<file path="config.mk">
export PLATFORM = asap7
export DESIGN_NAME = alu_issue_unit
export DESIGN_NICKNAME = d
export VERILOG_FILES = /design/src/rtl/alu_issue_unit.sv
export SDC_FILE = /design/constraint.sdc
export NUM_CORES = 1
export LEC_CHECK = 0
export BUFFER_PORTS_ARGS = -buffer_cell BUFx2_ASAP7_75t_R
export CAP_MARGIN = 5
export CORE_AREA = 1 1 24.2 24.4
export CORNER = TC
export DETAILED_ROUTE_END_ITERATION = 12
export DIE_AREA = 0 0 25.2 25.4
export PLACE_DENSITY = 0.88
export SLEW_MARGIN = 20
export SYNTH_ARGS = -nofsm -noshare
export SYNTH_HDL_FRONTEND = slang
export SYNTH_SLANG_ARGS = --single-unit
</file>
<file path="constraint.sdc">
# times in ps, capacitances in fF
create_clock -name clk -period 1530 [get_ports clk]
set_input_delay 306 -clock clk [delete_from_list [all_inputs] [get_ports clk]]
set_output_delay 306 -clock clk [all_outputs]
set_load 1 [all_outputs]
</file>
<file path="src/rtl/alu_issue_unit.sv">
// alu_issue_unit
// Consumer end of the ALU reservation-station interface. Each cycle one
// ready, not-in-flight RS entry is picked round-robin and pushed through a
// two-stage pipeline (S1 operand register, S2 result register). The result
// is presented toward the CDB together with its ROB tag, and a one-hot
// broadcast pulse frees the RS slot when the CDB accepts the result.
//
// Ports:
//   clk        rising-edge clock
//   rst        asynchronous active-low reset
//   flush      synchronous pipeline kill (branch mispredict)
//   rs_ready   per-entry "operands resolved and valid"
//   rs_r1/r2   per-entry 32-bit operands, entry i at [i*32 +: 32]
//   rs_op      per-entry funct3 code, entry i at [i*3 +: 3]
//   rs_cmp     per-entry 1 = compare op, 0 = arithmetic op
//   rs_tag     per-entry ROB tag, entry i at [i*tag_width +: tag_width]
//   cdb_grant  CDB accepts the result presented this cycle
//   bcast_rdy  one-hot completion pulse toward the RS
//   res_valid  result presented on res_tag/res_data
//   res_tag    ROB tag of the presented result
//   res_data   presented result value
//   busy       S1 or S2 occupied
//
// Handshake: res_valid/cdb_grant form a valid/ready pair. A transfer
// happens in a cycle where both are high; while res_valid is high and
// cdb_grant is low, res_tag/res_data hold steady and res_valid stays high.
module alu_issue_unit #(
    parameter int size      = 8,
    parameter int tag_width = 4
) (
    input  logic                      clk,
    input  logic                      rst,
    input  logic                      flush,
    input  logic [size-1:0]           rs_ready,
    input  logic [size*32-1:0]        rs_r1,
    input  logic [size*32-1:0]        rs_r2,
    input  logic [size*3-1:0]         rs_op,
    input  logic [size-1:0]           rs_cmp,
    input  logic [size*tag_width-1:0] rs_tag,
    input  logic                      cdb_grant,
    output logic [size-1:0]           bcast_rdy,
    output logic                      res_valid,
    output logic [tag_width-1:0]      res_tag,
    output logic [31:0]               res_data,
    output logic                      busy
);

    localparam int IW = (size > 1) ? $clog2(size) : 1;

    // Pipeline state
    logic                 r_s1_valid;
    logic [31:0]          r_s1_r1;
    logic [31:0]          r_s1_r2;
    logic [2:0]           r_s1_op;
    logic                 r_s1_cmp;
    logic [tag_width-1:0] r_s1_tag;
    logic [IW-1:0]        r_s1_idx;
    logic                 r_s2_valid;
    logic [31:0]          r_s2_data;
    logic [tag_width-1:0] r_s2_tag;
    logic [IW-1:0]        r_s2_idx;
    logic [size-1:0]      r_inflight;
    logic [IW-1:0]        r_rr_ptr;

    logic                 w_complete;
    logic                 w_s1_adv;
    logic                 w_issue;
    logic [size-1:0]      w_cand;
    logic                 w_found;
    logic [IW-1:0]        w_sel;
    logic [IW-1:0]        w_probe;
    logic [size-1:0]      w_inflight_nxt;
    logic [4:0]           w_shamt;
    logic [31:0]          w_alu;
    logic                 w_cond;
    logic [31:0]          w_result;

    // Flush suppresses completion, so no slot is freed by a killed result.
    assign w_complete = r_s2_valid & cdb_grant & ~flush;
    assign w_s1_adv   = r_s1_valid & (~r_s2_valid | w_complete);
    assign w_issue    = w_found & (~r_s1_valid | w_s1_adv) & ~flush;

    // A completing entry still has its inflight bit set, so it cannot be
    // reselected in the same cycle it broadcasts.
    assign w_cand = rs_ready & ~r_inflight;

    // Round-robin pick: scan from the farthest offset down so the nearest
    // candidate at or after r_rr_ptr wins. size is a power of two, so the
    // IW-bit sum wraps modulo size for free.
    always_comb begin
        w_found = 1'b0;
        w_sel   = '0;
        w_probe = '0;
        for (int k = size - 1; k >= 0; k--) begin
            w_probe = r_rr_ptr + IW'(k);
            if (w_cand[w_probe]) begin
                w_found = 1'b1;
                w_sel   = w_probe;
            end
        end
    end

    // S1 -> S2 execute
    assign w_shamt = r_s1_r2[4:0];

    always_comb begin
        w_alu  = '0;
        w_cond = 1'b0;
        case (r_s1_op)
            3'b000: w_alu = r_s1_r1 + r_s1_r2;
            3'b001: w_alu = r_s1_r1 << w_shamt;
            3'b010: w_alu = 32'($signed(r_s1_r1) >>> w_shamt);
            3'b011: w_alu = r_s1_r1 - r_s1_r2;
            3'b100: w_alu = r_s1_r1 ^ r_s1_r2;
            3'b101: w_alu = r_s1_r1 >> w_shamt;
            3'b110: w_alu = r_s1_r1 | r_s1_r2;
            default: w_alu = r_s1_r1 & r_s1_r2;
        endcase
        case (r_s1_op)
            3'b000: w_cond = (r_s1_r1 == r_s1_r2);
            3'b001: w_cond = (r_s1_r1 != r_s1_r2);
            3'b100: w_cond = ($signed(r_s1_r1) <  $signed(r_s1_r2));
            3'b101: w_cond = ($signed(r_s1_r1) >= $signed(r_s1_r2));
            3'b110: w_cond = (r_s1_r1 <  r_s1_r2);
            3'b111: w_cond = (r_s1_r1 >= r_s1_r2);
            default: w_cond = 1'b0;
        endcase
        w_result = r_s1_cmp ? {31'b0, w_cond} : w_alu;
    end

    always_comb begin
        w_inflight_nxt = r_inflight;
        if (w_complete) w_inflight_nxt[r_s2_idx] = 1'b0;
        if (w_issue)    w_inflight_nxt[w_sel]    = 1'b1;
    end

    always_ff @(posedge clk or negedge rst) begin
        if (!rst) begin
            r_s1_valid <= 1'b0;
            r_s1_r1    <= '0;
            r_s1_r2    <= '0;
            r_s1_op    <= '0;
            r_s1_cmp   <= 1'b0;
            r_s1_tag   <= '0;
            r_s1_idx   <= '0;
            r_s2_valid <= 1'b0;
            r_s2_data  <= '0;
            r_s2_tag   <= '0;
            r_s2_idx   <= '0;
            r_inflight <= '0;
            r_rr_ptr   <= '0;
        end else if (flush) begin
            r_s1_valid <= 1'b0;
            r_s2_valid <= 1'b0;
            r_inflight <= '0;
        end else begin
            if (w_issue) begin
                r_s1_r1  <= rs_r1[w_sel*32 +: 32];
                r_s1_r2  <= rs_r2[w_sel*32 +: 32];
                r_s1_op  <= rs_op[w_sel*3 +: 3];
                r_s1_cmp <= rs_cmp[w_sel];
                r_s1_tag <= rs_tag[w_sel*tag_width +: tag_width];
                r_s1_idx <= w_sel;
                r_rr_ptr <= w_sel + IW'(1);
            end
            r_s1_valid <= w_issue | (r_s1_valid & ~w_s1_adv);
            // S2 payload only loads on advance, keeping it stable under stall.
            if (w_s1_adv) begin
                r_s2_data <= w_result;
                r_s2_tag  <= r_s1_tag;
                r_s2_idx  <= r_s1_idx;
            end
            r_s2_valid <= w_s1_adv | (r_s2_valid & ~w_complete);
            r_inflight <= w_inflight_nxt;
        end
    end

    always_comb begin
        bcast_rdy = '0;
        if (w_complete) bcast_rdy[r_s2_idx] = 1'b1;
    end

    assign res_valid = r_s2_valid & ~flush;
    assign res_tag   = r_s2_tag;
    assign res_data  = r_s2_data;
    assign busy      = r_s1_valid | r_s2_valid;

endmodule

</file>
==> impl_metrics.py, run 1 <==
metrics = {
    "yosys": {
        "syn_area_um2": 319,
        "ys_seq_elements": 127,
        "synth_cells": 2930,
        "avgSynthCellArea_um2": 0.109,
        "yosysSeqAreaShare_pct": 15.1,
        "ys.flop_type": "DFFASRHQNx1",
        "ys_types": 48,
        "yosysWarnings": 1,
        "async_reset_ff_share_pct": 100,
    },
    "routing": {
        "highest_layer": "M6",
        "drt_iter0_markers": 1314,
        "drt_drc_violations_left": 0,
        "ant_nets": 0,
        "firstDrtPassIters": 7,
        "wl_per_cell_um": 3.19,
        "drt_wl_total_um": 11700,
        "dr_wl_m4_um": 2520,
        "wl_m3_um": 5100,
        "wl_m2_um": 3060,
        "via_per_inst": 8.83,
        "vias": 32300,
    },
    "global_route": {
        "overflow": 0,
        "first_global_vias": 28000,
        "grt_max_degree": 157,
        "grt_usage_pct": 20.9,
        "grt_pass1_wl_um": 16400,
    },
    "clocking": {
        "worstSkewPairLatency_ps": 86,
        "htreeDepth": 4,
        "clk_path_buf_depth": 2,
        "root_buffer": "BUFx8",
        "hold_buffers": 0,
        "cts_buffers": 17,
        "cts_tree": "done",
        "cts.sinks": 127,
        "cts_resized": 0,
        "postCtsSetupBuffers": 0,
        "path_clk_slew_ps": 13,
    },
    "worst_hold_path": {
        "whs_endpoint": "res_data[26]$_DFFE_PN0P_",
        "holdPathStages": 1,
        "hp-start": "res_data[26]$_DFFE_PN0P_",
        "min_path_type": "reg -> reg",
    },
    "timing": {
        "period_share_pct": 58.4,
        "final_hold_viol_count": 0,
        "finalSetupViolCount": 0,
        "max_slew_margin_pct": 15.3,
        "fin_tns_setup_ps": 0,
        "layout_setup_ws_ps": 636,
        "grt_setup_unrepaired": "no",
        "finClkSkew_ps": 9.46,
        "drv_slew": 0,
        "fmax_ghz": 1.12,
        "tightest_slew_ps": 271,
        "fin_crit_ps": 894,
    },
    "layout": {
        "syn_to_final_growth_pct": 15.0,
        "nFillCells": 3001,
        "postLayoutCoreUtil_pct": 68.2,
        "antenna_cells": 0,
        "drive_above_1_share_pct": 53.1,
        "fin_nets": 4066,
    },
    "critical_path": {
        "crit_arrival_ps": 950,
        "r2r-end": "r_s1_r1[8]$_DFFE_PN0P_",
        "r2r_slack_ps": 711,
        "cp-end-kind": "flip-flop",
        "worst_path_max_delay_cell": "BUFx3",
        "path_class": "in -> reg",
        "r2r_start": "r_rr_ptr[1]$_DFFE_PN0P_",
        "path_cells": "BUFx2 -> NAND3x1 -> OA211x2 -> OR3x1 -> OA211x2 -> OR4x1 -> AOI221x1 -> OA21x2 -> BUFx3 -> BUFx3 -> AND2x2 -> AO21x1 -> AND2x2 -> AO21x1 -> AO221x1",
        "crit_path_start_kind": "primary input",
        "reg2reg_depth": 13,
        "crit_fanout": 79,
        "crit_required_ps": 1586,
        "cpPeakStageDelay_ps": 106,
    },
    "floorplanning": {
        "fp.coreArea_um2": 538,
        "die-area_um2": 640,
        "rows": 86,
        "die_h_um": 25.4,
        "pin_count": 634,
        "start_util_pct": 59.3,
        "die_w_um": 25.2,
    },
    "outcome": {
        "outcome": "complete, no violations",
    },
    "flow_run": {
        "maxCapViolCount": 0,
    },
    "place": {
        "portBuffers": 633,
        "place_congestion": 0.708,
        "dp_hpwl_um": 9280,
        "pre_cts_ws_ps": 591,
    },
}
worst max-delay path, delay by kind of cell:
kind                   cells  cell delay (ps)
and+or+nand+nor            5              157
AOI/OAI and AO/OA          7              215
buffers and inverters      3              205
routing by layer:
metal / up-vias / GRT usage [%]
M6: 0 / 0
M5: 30 / 9.69
M1: 11400 / -
M3: 3896 / 38.8
M7: - / 0
M4: 756 / 14.4
M2: 16200 / 40.8
kinds of logic after synthesis:
family / Yosys count / synth area share [%]
AOI/OAI and AO/OA: 1120 / 38.9
xor gates and xnor gates: 59 / 2.97
adders and majority gates: 49 / 2.06
buffers and inverters: 427 / 8.70
DFF: 127 / 15.1
other: 1 / 0.0137
and+or+nand+nor: 1147 / 32.3
final cells by class:
class	instances	area, um^2	share of cell area (%)
repair buffers	667	50.3	13.7
clock buffers	19	5.72	1.56
inverters	161	7.10	1.94
well taps	172	5.02	1.37
tie cells	127	5.55	1.51
multi-input cells	2375	243	66.2
clock inverters	12	2.06	0.561
flip-flops and latches	127	48.1	13.1
sequential cells by signal, summed over array words and instances (netlist names):
signal and count:
r_s1_r1 32, res_data 32, r_s2_valid 1, r_s2_idx 3, res_tag 4, r_s1_valid 1, r_s1_tag 4, r_s1_cmp 1
r_s1_r2 32, r_rr_ptr 3, r_s1_op 3, r_s1_idx 3, r_inflight 8
stage by stage:
step	std cells	hold slack, ps	cell area [um^2]
after floorplan	3056	54.8	324
after global placement	3627	57.2	358
after detailed placement	3627	57.6	358
after CTS	3658	57.3	366
after global routing	3660	59.1	367
final	3660	56.9	367
synth_stat cells (14+ instances only):
| library cell | number | area, um^2 |
|---|---|---|
| OA211x2 | 175 | 20.4 |
| AND2x2 | 550 | 48.1 |
| NOR2x1 | 75 | 6.56 |
| INVx1 | 160 | 7.00 |
| AOI21x1 | 47 | 5.48 |
| DFFASRHQNx1 | 127 | 48.1 |
| XNOR2x2 | 35 | 5.61 |
| OR2x2 | 88 | 7.70 |
| AND2x4 | 21 | 3.06 |
| OR3x1 | 148 | 12.9 |
| OA21x2 | 160 | 16.3 |
| AO21x1 | 444 | 38.8 |
| BUFx2 | 238 | 17.4 |
| NAND2x1 | 146 | 12.8 |
| AO32x1 | 18 | 2.10 |
| MAJx2 | 47 | 6.17 |
| OA22x2 | 16 | 2.33 |
| OAI21x1 | 45 | 5.25 |
| OAI22x1 | 26 | 3.79 |
| AO22x1 | 20 | 2.62 |
| XOR2x2 | 23 | 3.69 |
| AND4x1 | 17 | 1.74 |
| AND3x1 | 82 | 7.17 |
| AO221x1 | 107 | 15.6 |
| AOI211x1 | 14 | 2.45 |
how the worst max path moves through the flow:
| stage | start | end | slack (ps) | cells after the start |
|---|---|---|---|---|
| after detailed placement | rs_ready[6] | r_s1_r2[28]$_DFFE_PN0P_ | 591 | 15 |
| after floorplan | flush | bcast_rdy[1] | 838 | 3 |
| after global placement | rs_ready[6] | r_s1_r1[6]$_DFFE_PN0P_ | 597 | 15 |
| after global routing | rs_ready[6] | r_s1_r1[8]$_DFFE_PN0P_ | 642 | 15 |
| final | rs_ready[6] | r_s1_r1[8]$_DFFE_PN0P_ | 636 | 15 |
| after CTS | rs_ready[6] | r_s1_r1[8]$_DFFE_PN0P_ | 675 | 15 |
cell usage in the layout (no fill, tap or decap), types with 16 or more instances in the layout:
master	count
AND2x2	550
AND2x4	21
AND3x1	82
AND4x1	17
AO21x1	444
AO221x1	107
AO22x1	20
AO32x1	18
AOI21x1	47
BUFx16f	16
BUFx2	632
BUFx3	26
DFFASRHQNx1	127
INVx1	157
MAJx2	47
NAND2x1	146
NOR2x1	75
OA211x2	175
OA21x2	160
OA22x2	16
OAI21x1	45
OAI22x1	26
OR2x2	88
OR3x1	148
TIEHIx1	127
XNOR2x2	35
XOR2x2	23
Power of run 1 is not shown: default switching activity piles up to over one toggle a cycle in this logic, so the estimate is an artifact.
==> run 2, diff against run 1 <==
--- a/config.mk
+++ b/config.mk
@@ -5,13 +5,14 @@
 export SDC_FILE = /design/constraint.sdc
 export NUM_CORES = 1
 export LEC_CHECK = 0
+export ABC_AREA = 1
 export BUFFER_PORTS_ARGS = -buffer_cell BUFx2_ASAP7_75t_R
 export CAP_MARGIN = 5
-export CORE_AREA = 1 1 24.2 24.4
+export CORE_AREA = 1 1 26.4 26.6
 export CORNER = TC
 export DETAILED_ROUTE_END_ITERATION = 12
-export DIE_AREA = 0 0 25.2 25.4
-export PLACE_DENSITY = 0.88
+export DIE_AREA = 0 0 27.4 27.6
+export PLACE_DENSITY = 0.83
 export SLEW_MARGIN = 20
 export SYNTH_ARGS = -nofsm -noshare
 export SYNTH_HDL_FRONTEND = slang
==> constraint.sdc (replaced) <==
# times in ps, capacitances in fF
create_clock -name clk -period 890 [get_ports clk]
set_input_delay 178 -clock clk [delete_from_list [all_inputs] [get_ports clk]]
set_output_delay 178 -clock clk [all_outputs]
set_load 1 [all_outputs]
==> run 2 against run 1 <==
Count of clock-buffer cells in the layout up 5. Wire length is 14% higher. Synthesized cell count increased by 20%. Utilization shrank 3.6 points. Hold slack lost 0.53 ps. Final cell count rose by 19%. Clock skew is 4.8 ps higher. Non-clock buffer count is 11 higher. Critical path type is now reg -> reg.
==> impl_metrics.py, run 2 <==
metrics = {
    "yosys": {
        "async_reset_ff_share_pct": 100,
        "syn_area_um2": 363,
        "synth_cells": 3520,
        "synthTopCellsByArea": "NAND2x1 (15%), DFFASRHQNx1 (13%), AO21x1 (13%)",
        "synth_top_area_share_pct": 15.0,
        "ys_types": 39,
        "yosysSeqAreaShare_pct": 13.3,
        "yosysTopAreaCell": "NAND2x1",
        "ys.flop_type": "DFFASRHQNx1",
        "yosysWarnings": 1,
        "yosysMostFrequentCell": "NAND2x1",
        "synth_common_cells": "NAND2x1 (624), AO21x1 (520), AND2x2 (361), OAI21x1 (334), NOR2x1 (311)",
        "avgSynthCellArea_um2": 0.103,
        "ys_seq_elements": 127,
    },
    "floorplanning": {
        "fp.coreArea_um2": 643,
        "rows": 94,
        "die_w_um": 27.4,
        "die_h_um": 27.6,
        "die-area_um2": 756,
        "start_util_pct": 56.5,
        "pin_count": 634,
    },
    "clocking": {
        "cts.sinks": 127,
        "cts_resized": 0,
        "worstSkewPairLatency_ps": 90,
        "htreeDepth": 4,
        "cts_tree": "done",
        "path_clk_slew_ps": 13,
        "root_buffer": "BUFx8",
        "clk_path_buf_depth": 2,
        "hold_buffers": 0,
        "cts_buffers": 17,
        "postCtsSetupBuffers": 0,
    },
    "routing": {
        "drt_wl_total_um": 13300,
        "via_per_inst": 8.20,
        "drt_drc_violations_left": 0,
        "firstDrtPassIters": 4,
        "wl_per_cell_um": 3.06,
        "vias": 35700,
        "ant_nets": 0,
        "drt_iter0_markers": 910,
    },
    "layout": {
        "syn_to_final_growth_pct": 14.4,
        "antenna_cells": 0,
        "nFillCells": 3777,
        "fin_cells": 4348,
        "drive_above_1_share_pct": 30.4,
        "layout_commonest_cell": "BUFx2",
        "fin_nets": 4690,
        "final_cell_area_um2": 415,
        "final_cell_mix": "BUFx2 (633), NAND2x1 (624), AO21x1 (520), AND2x2 (361), OAI21x1 (334)",
    },
    "timing": {
        "finalSetupViolCount": 0,
        "tightest_slew_ps": 301,
        "finClkSkew_ps": 14.2,
        "max_slew_margin_pct": 5.85,
        "final_hold_viol_count": 0,
        "period_share_pct": 84.0,
        "drv_slew": 0,
        "fmax_ghz": 1.34,
        "grt_setup_unrepaired": "no",
        "fin_tns_setup_ps": 0,
        "fin_crit_ps": 747,
    },
    "place": {
        "dpl_cell_area_um2": 407,
        "dpl.cell_count": 4314,
        "dp_hpwl_um": 11100,
        "place_congestion": 0.736,
        "portBuffers": 633,
    },
    "critical_path": {
        "path_class": "reg -> reg",
        "cp-end-kind": "flip-flop",
        "crit_arrival_ps": 822,
        "crit_required_ps": 965,
        "crit_fanout": 88,
        "crit_path_start_kind": "flip-flop",
    },
    "global_route": {
        "grt_usage_pct": 20.5,
        "grt_max_degree": 146,
        "overflow": 0,
        "first_global_vias": 31100,
        "grt_pass1_wl_um": 18800,
    },
    "flow_run": {
        "maxCapViolCount": 0,
    },
    "outcome": {
        "outcome": "complete, no violations",
    },
    "worst_hold_path": {
        "min_path_type": "reg -> reg",
    },
}
run 2: area by class of cell:
type / count / area, um^2 / area share, %
Multi-Input combinational cell: 2884 / 283 / 68.2
Timing Repair Buffer: 678 / 52.2 / 12.6
Sequential cell: 127 / 48.1 / 11.6
Inverter: 265 / 11.9 / 2.86
Tap cell: 236 / 6.88 / 1.66
Clock buffer: 24 / 6.55 / 1.58
Tie cell: 127 / 5.55 / 1.34
Clock inverter: 7 / 0.569 / 0.137
run 2: stage by stage:
step	utilization (%)	setup WS (ps)	hold WS, ps
finish	64.6	143	56.4
global route	64.6	148	58.4
CTS	64.4	193	54.7
detailed placement	63.2	149	57.5
global placement	63.2	158	56.7
floorplan	-	352	54.8
run 2: critical path: stages (launching register included):
cell and delay, ps:
DFFASRHQNx1 116, XOR2x2 79, OAI21x1 28, AOI21x1 27, NOR2x2 29, AOI21x1 25, AOI21x1 16, OAI21x1 72
NAND2x2 66, BUFx6f 47, AND2x2 66, OAI21x1 19, NAND2x1 14, AOI21x1 20, NAND2x2 12
run 2: logic make-up after synthesis:
family,after synthesis,synth area share [%]
adder cells (fa/ha/maj),2,0.113
other,1,0.0121
buffers and inverters,508,8.68
AND/OR/NAND/NOR,1620,40.6
flip-flops,127,13.3
AO/OA/AOI/OAI,1219,35.4
XOR/XNOR,43,1.90
run 2: worst paths after layout:
kind | start | endpoint | cells past startpoint | slack (ps)
max | r_rr_ptr[1]$_DFFE_PN0P_ | r_s1_r2[14]$_DFFE_PN0P_ | 14 | 143
min | r_s1_idx[0]$_DFFE_PN0P_ | r_s2_idx[0]$_DFFE_PN0P_ | 1 | 56
max reg2reg | r_rr_ptr[1]$_DFFE_PN0P_ | r_s1_r2[14]$_DFFE_PN0P_ | 14 | 143
min reg2reg | r_s1_idx[0]$_DFFE_PN0P_ | r_s2_idx[0]$_DFFE_PN0P_ | 1 | 56
max in group asynchronous | rst | r_s1_r1[7]$_DFFE_PN0P_ | 3 | 602
min in group asynchronous | rst | res_tag[1]$_DFFE_PN0P_ | 1 | 102
run 2: routing by layer:
metal	routed length [um]	share of wire (%)	GRT usage [%]
M7	0	0	0
M4	2570	19	11.0
M5	965	7.3	8.67
M2	3800	29	42.4
M6	26	0.20	0
M3	5930	45	38.8
Power of run 2 is left out for the same reason.
